File: config.mk
export PLATFORM = ihp-sg13g2
export DESIGN_NAME = trdb_ctrl
export DESIGN_NICKNAME = d
export VERILOG_FILES = /design/src/rtl/trdb_ctrl.sv
export SDC_FILE = /design/constraint.sdc
export NUM_CORES = 1
export LEC_CHECK = 0
export ABC_AREA = 1
export BUFFER_PORTS_ARGS = -buffer_cell sg13g2_buf_1
export CORE_AREA = 18 18 81 84
export DETAILED_ROUTE_END_ITERATION = 8
export DIE_AREA = 0 0 99 102
export GPL_TIMING_DRIVEN = 0
export PLACE_DENSITY = 0.66
export SYNTH_ARGS = -nofsm -noshare
export SYNTH_HDL_FRONTEND = slang
export SYNTH_SLANG_ARGS = --single-unit
File: constraint.sdc
create_clock -name clk_i -period 2 [get_ports clk_i]
set_clock_uncertainty 0.05 [all_clocks]
set_input_delay 0 -clock clk_i [delete_from_list [all_inputs] [get_ports clk_i]]
set_output_delay 0 -clock clk_i [all_outputs]
set_load 0.03 [all_outputs]
File: src/rtl/trdb_ctrl.sv
// Trace session controller: arms on enable, runs a start/stop packet handshake
// with the emitter, drains the output FIFO under a timeout, then re-arms.
module trdb_ctrl #(
  parameter int DRAIN_W   = 8,
  parameter int MAX_DRAIN = 200
) (
  input  logic       clk_i,
  input  logic       rst_ni,
  input  logic       trace_enable_i,
  input  logic       trigger_start_i,
  input  logic       trigger_stop_i,
  output logic       start_pkt_req_o,
  input  logic       start_pkt_ack_i,
  output logic       stop_pkt_req_o,
  input  logic       stop_pkt_ack_i,
  input  logic       fifo_empty_i,
  output logic       trace_activated_o,
  output logic       encode_en_o,
  output logic       resync_rst_o,
  output logic       drain_timeout_o,
  output logic [2:0] state_o
);

  // Handshake: a req stays high from state entry until its ack is sampled high
  // on a clock edge; acks seen while the matching req is low are ignored.
  typedef enum logic [2:0] {
    IDLE  = 3'd0,
    ARMED = 3'd1,
    START = 3'd2,
    RUN   = 3'd3,
    STOP  = 3'd4,
    DRAIN = 3'd5
  } state_t;

  localparam logic [DRAIN_W-1:0] DRAIN_LAST = DRAIN_W'(MAX_DRAIN - 1);

  state_t             state_q, state_d;
  logic [DRAIN_W-1:0] cnt_q, cnt_d;
  logic               timeout_q, timeout_d;
  logic               resync_q;

  always_ff @(posedge clk_i or negedge rst_ni) begin
    if (!rst_ni) begin
      state_q   <= IDLE;
      cnt_q     <= '0;
      timeout_q <= 1'b0;
      resync_q  <= 1'b0;
    end else begin
      state_q   <= state_d;
      cnt_q     <= cnt_d;
      timeout_q <= timeout_d;
      resync_q  <= (state_d == RUN) && (state_q != RUN);
    end
  end

  always_comb begin
    state_d   = state_q;
    cnt_d     = cnt_q;
    timeout_d = timeout_q;
    case (state_q)
      IDLE: if (trace_enable_i) state_d = ARMED;
      ARMED: begin
        if (!trace_enable_i) begin
          state_d = IDLE;
        end else if (trigger_start_i && !trigger_stop_i) begin
          state_d   = START;
          timeout_d = 1'b0;
        end
      end
      // Once requested, the start packet is always completed before stopping.
      START: begin
        if (start_pkt_ack_i) begin
          state_d = (!trace_enable_i || trigger_stop_i) ? STOP : RUN;
        end
      end
      RUN: if (!trace_enable_i || trigger_stop_i) state_d = STOP;
      STOP: if (stop_pkt_ack_i) state_d = DRAIN;
      DRAIN: begin
        if (fifo_empty_i || (cnt_q == DRAIN_LAST)) begin
          state_d = trace_enable_i ? ARMED : IDLE;
          cnt_d   = '0;
          if (!fifo_empty_i) timeout_d = 1'b1;
        end else begin
          cnt_d = cnt_q + 1'b1;
        end
      end
      default: begin
        state_d = IDLE;
        cnt_d   = '0;
      end
    endcase
  end

  assign start_pkt_req_o   = (state_q == START);
  assign stop_pkt_req_o    = (state_q == STOP);
  assign trace_activated_o = (state_q == START) || (state_q == RUN) ||
                             (state_q == STOP)  || (state_q == DRAIN);
  assign encode_en_o       = (state_q == START) || (state_q == RUN);
  assign resync_rst_o      = resync_q;
  assign drain_timeout_o   = timeout_q;
  assign state_o           = state_q;

endmodule

Word-level counts from Yosys, hierarchy flattened
Index checks and enable logic that the tools add are counted.
{"block": "totals", "in_bits": 8, "out_inout_bits": 9, "elab_cells": 47, "ff_bits": 13}
{"block": "classes", "mux": 17, "add_sub_neg": 1, "n_eq_ne": 12, "reduce_logical": 13}
{"op": "3-bit two-way mux", "count": 8}
{"op": "3-bit case mux with 6 select lines", "count": 1}
{"op": "8-bit case mux with 2 select lines", "count": 1}
{"op": "3-bit by 2-bit == test with 1-bit output, second input constant", "count": 3}
{"op": "8-bit by 1-bit adder with 8-bit output, second input constant", "count": 1}
{"op": "8-bit == test, second input constant", "count": 1}
{"op": "8-bit two-way mux", "count": 1}
{"op": "2-bit != test, second input constant", "count": 4}
{"op": "3-bit == test, second input constant", "count": 2}
{"op": "1-bit logical OR", "count": 5}
{"op": "1-bit two-way mux", "count": 5}
{"op": "5-bit AND reduction", "count": 1}
{"op": "5-bit OR reduction", "count": 1}
{"op": "3-bit by 1-bit == test with 1-bit output, second input constant", "count": 1}
{"op": "3-bit zero test", "count": 1}
{"op": "3-bit by 2-bit != test with 1-bit output, second input constant", "count": 1}
{"op": "1-bit logical AND", "count": 2}
{"op": "1-bit zero test", "count": 2}
{"op": "1-bit case mux with 2 select lines", "count": 1}
{"op": "2-bit nonzero test", "count": 1}

Logic depth before layout (Yosys ltp)
{"block": "depth", "ltp_word": 7, "ltp_mapped": 8, "ltp_nobuf": 8}

Worst setup path before layout
OpenSTA, ideal clock, no wires.
{"block": "synth_path", "kind": "reg2reg", "from": "reg state_q[1], in the netlist state_o[1]", "to": "reg state_q[1], in the netlist state_o[1]", "arrival_ns": 0.980, "setup_time_ns": 0.117, "setup_slack_ns": 0.853, "synth_period_minus_slack_ns": 1.147, "stages_incl_launch_ff": 6, "required_time_ns": 1.833, "cell_sequence": "dfrbpq_1 nand2_1 nor2_1 inv_1 o21ai_1 a21o_1"}
{"item": "start: declaration", "line_no": "37", "source": "state_t state_q, state_d;"}
{"item": "start signal: assignment", "line_no": "49", "source": "state_q <= state_d;"}
{"item": "3-bit by 2-bit == test with 1-bit output"}
{"item": "named net start_pkt_req_o", "line_no": "12", "source": "output logic start_pkt_req_o,"}
{"item": "3-bit case mux with 6 select lines", "line_no": "60", "source": "case (state_q)"}
{"item": "named net state_d[1]", "line_no": "37"}
The timed path passes the listed nets, and every way through them passes these cells.
A chain may end at the register's enable or synchronous reset.

Worst setup path in the final report
{"block": "layout_path", "from": "reg cnt_q[1]", "to": "reg state_q[0], in the netlist state_o[0]"}
{"block": "layout_between", "elab_chain_cells": 4}
{"item": "start: declaration", "line_no": "38", "source": "logic [DRAIN_W-1:0] cnt_q, cnt_d;"}
{"item": "start signal: assignment", "line_no": "50", "source": "cnt_q <= cnt_d;"}
{"item": "8-bit == test", "line_no": "79", "source": "if (fifo_empty_i || (cnt_q == DRAIN_LAST)) begin"}
{"item": "1-bit logical OR", "line_no": "79"}
{"item": "3-bit two-way mux", "line_no": "79"}
{"item": "3-bit case mux with 6 select lines", "line_no": "60"}
{"item": "named net state_d[0]", "line_no": "37"}
The timed path passes the listed nets, and every way through them passes these cells.

==> flow_metrics.py <==
metrics = {
    "die": {
        "start_util_pct": 34.2,
        "io_pins": 17,
        "fp.dieArea_mm2": 0.0101,
        "floorplan.rows": 17,
        "die_y_um": 102,
        "core_area_mm2": 0.00401,
        "fp.dieW_um": 99,
        "tapCellCount": 0,
    },
    "synthesis": {
        "ys.flop_type": "dfrbpq_1",
        "avgSynthCellArea_um2": 14.1,
        "ys_ff_latch": 13,
        "synth_cells": 97,
        "synth-simple-area-share_pct": 34.8,
        "syn-cell-area_mm2": 0.00137,
        "seq_area_frac_synth_pct": 46.4,
        "synth_compound_area_share_pct": 7.67,
        "synth.distinct_cells": 21,
        "synth_comb_area_leader": "simple AND/OR/NAND/NOR gates",
        "synth_nets": 105,
        "yosys.area_share.xor_xnor_pct": 4.23,
        "synthMuxAreaShare_pct": 0,
        "synth-warning-count": 1,
    },
    "clock_tree": {
        "h-tree-depth": 1,
        "cts_buffer_depth": 2,
        "cts-root-buf": "buf_2",
        "cts_tree": "built",
        "clock_latency_ns": 0.17,
        "cts_buffers": 3,
        "cts.sinks": 13,
        "clkTransAtPathRegs_ns": 0.08,
    },
    "timing": {
        "rsz0062_at_grt": "false",
        "max_freq_mhz": 783,
        "tns_ns": 0,
        "hold_viol_final": 0,
        "drv_fanout": 0,
        "fin_crit_ns": 1.28,
        "final_max_slew_viol_count": 0,
        "slew_headroom_pct": 90.5,
        "worst_slew_pin_slew_ns": 0.239,
        "period_share_pct": 63.9,
        "finalSetupViolations": 0,
    },
    "setup_path": {
        "cp_max_fo": 6,
        "regToRegSetupSlack_ns": 0.72,
        "cp-end-kind": "flip-flop",
        "path_class": "flip-flop to flip-flop",
        "startpoint_type": "flip-flop",
        "cp_data_arrival_time_ns": 1.30,
        "crit_required_ns": 2.02,
    },
    "route": {
        "wl_um": 2340,
        "vias_per_cell": 5.08,
        "first_pass_iters": 4,
        "drt_iter0_markers": 55,
        "ant_nets": 0,
        "drc_errors": 0,
        "vias": 625,
        "wl_per_cell_um": 19.0,
    },
    "layout": {
        "num-fill-cells": 264,
        "syn_to_final_growth_pct": 16.7,
        "nets": 132,
        "num_antenna_cells": 0,
        "seq_area_um2": 637,
        "finalInstanceArea_mm2": 0.00160,
        "multiInputGateArea_um2": 640,
        "layout-drive-gt1-share_pct": 15.4,
    },
    "power": {
        "seqPwrFrac_pct": 62.0,
        "p_clk_share_pct": 10.3,
        "ir_drop_uv": 1850,
        "switching_power_uw": 227,
        "intPower_uw": 578,
        "switching_share_pct": 28.2,
        "p_leak_nw": 155,
        "power_frac_comb_pct": 27.7,
        "p_per_area_mw_per_mm2": 503,
    },
    "global_route": {
        "first_global_vias": 680,
        "grt_max_degree": 9,
        "grt_overflow": 0,
        "track_usage_pct": 3.68,
        "grt_pass1_wl_um": 4010,
        "antenna_found_initial": 0,
    },
    "hold_path": {
        "hp-class": "input port to flip-flop",
    },
    "outcome": {
        "status": "complete, no violations",
    },
    "placement": {
        "place_congestion": 0.530,
        "dpl.hpwl_um": 1930,
        "place_area_mm2": 0.00150,
        "io_buffers": 16,
    },
    "flow_run": {
        "cap_violations": 0,
    },
}
[flip-flops by register name, indices dropped and copies added (netlist names)]
register and cells:
cnt_q 8, drain_timeout_o 1, resync_rst_o 1, state_o 3
[critical path, stage by stage, from the launching register on]
cell,delay [ns]
dfrbpq_1,0.24
nand2_1,0.07
nor2b_1,0.11
nand3_1,0.13
nand2_2,0.10
nand3_1,0.09
dlygate4sd3_1,0.38
[power by group through the flow]
stage / registers [mW] / clock network, mW / logic [mW]
2_1_floorplan: 0.518 / 0 / 0.141
3_3_place_gp: 0.504 / 0 / 0.208
3_5_place_dp: 0.507 / 0 / 0.213
4_1_cts: 0.499 / 0.0864 / 0.227
5_1_grt: 0.509 / 0.0969 / 0.249
6_report: 0.499 / 0.0831 / 0.223
[cells in the mapped netlist, types with 2 or more instances]
cell type | number | area, µm²
nand2_2 | 4 | 43.5
nand3_1 | 8 | 72.6
nor2_1 | 8 | 58.1
inv_4 | 2 | 21.8
nor2b_2 | 2 | 25.4
inv_1 | 12 | 65.3
a21oi_1 | 6 | 54.4
nor2_2 | 7 | 76.2
dfrbpq_1 | 13 | 637
xnor2_1 | 2 | 29.0
xor2_1 | 2 | 29.0
nand2_1 | 15 | 109
nand2b_1 | 5 | 45.4
o21ai_1 | 3 | 27.2
nor2b_1 | 2 | 18.1
[area by class of cell]
class,count,area share [%]
multi-input combinational,69,40.0
sequential,13,39.8
timing repair buffer,22,12.2
inverter,15,5.90
clock buffer,3,1.70
clock inverter,1,0.340
[logic make-up (layout without fill, tap and decap cells)]
group | after synthesis | in the layout
simple gates | 54 | 54
buf+inv | 15 | 41
flops | 13 | 13
compound gates | 11 | 11
xor+xnor | 4 | 4
[placed cells by master (no fill, tap or decap), drive strengths merged]
| master | n |
|---|---|
| nor2 | 15 |
| xnor2 | 2 |
| xor2 | 2 |
| buf | 21 |
| nand2b | 5 |
| inv | 16 |
| a22oi | 1 |
| nand2 | 19 |
| dlygate4sd3 | 4 |
| nor4 | 1 |
| and2 | 1 |
| nor3 | 1 |
| a21o | 1 |
| nand3 | 8 |
| o21ai | 3 |
| nor2b | 4 |
| a21oi | 6 |
| dfrbpq | 13 |
[stage by stage]
step,worst slack [ns],power [mW],hold WS (ns),cells,util (%)
detailed placement,0.978,0.720,0.115,115,37.5
floorplan,0.853,0.659,0.0107,97,-
global placement,0.994,0.712,0.110,113,37.1
finish,0.723,0.805,0.0427,123,39.9
CTS,0.726,0.812,0.0309,123,39.9
global route,0.603,0.855,0.0496,123,39.9
[timing repair]
action,in CTS,in global routing
hold endpoints to repair,2,0
setup buffers,0,0
gates resized for setup,0,0
hold buffers,4,0
[per-layer routing]
metal   share of wire, %  wire length, µm  vias up  global-route usage [%]
Metal5                 0                0        -                       0
Metal4               1.1               25        0                       0
Metal3                45             1050        5                    5.87
Metal2                54             1260      253                    9.17
Metal1                 -                -      367                       -
[worst paths after layout]
check                                       startpoint                           to  cells past startpoint
setup / recovery                  cnt_q[1]$_DFFE_PN0N_         state_o[0]$_DFF_PN0_                      6
hold reg to reg            drain_timeout_o$_DFFE_PN0P_  drain_timeout_o$_DFFE_PN0P_                      2
setup reg to reg                  cnt_q[1]$_DFFE_PN0N_         state_o[0]$_DFF_PN0_                      6
hold / removal                         start_pkt_ack_i         state_o[1]$_DFF_PN0_                      3
min in group asynchronous                       rst_ni         cnt_q[3]$_DFFE_PN0N_                      2
max in group asynchronous                       rst_ni       resync_rst_o$_DFF_PN0_                      2
Note: power is estimated with default switching activity, not from simulation.
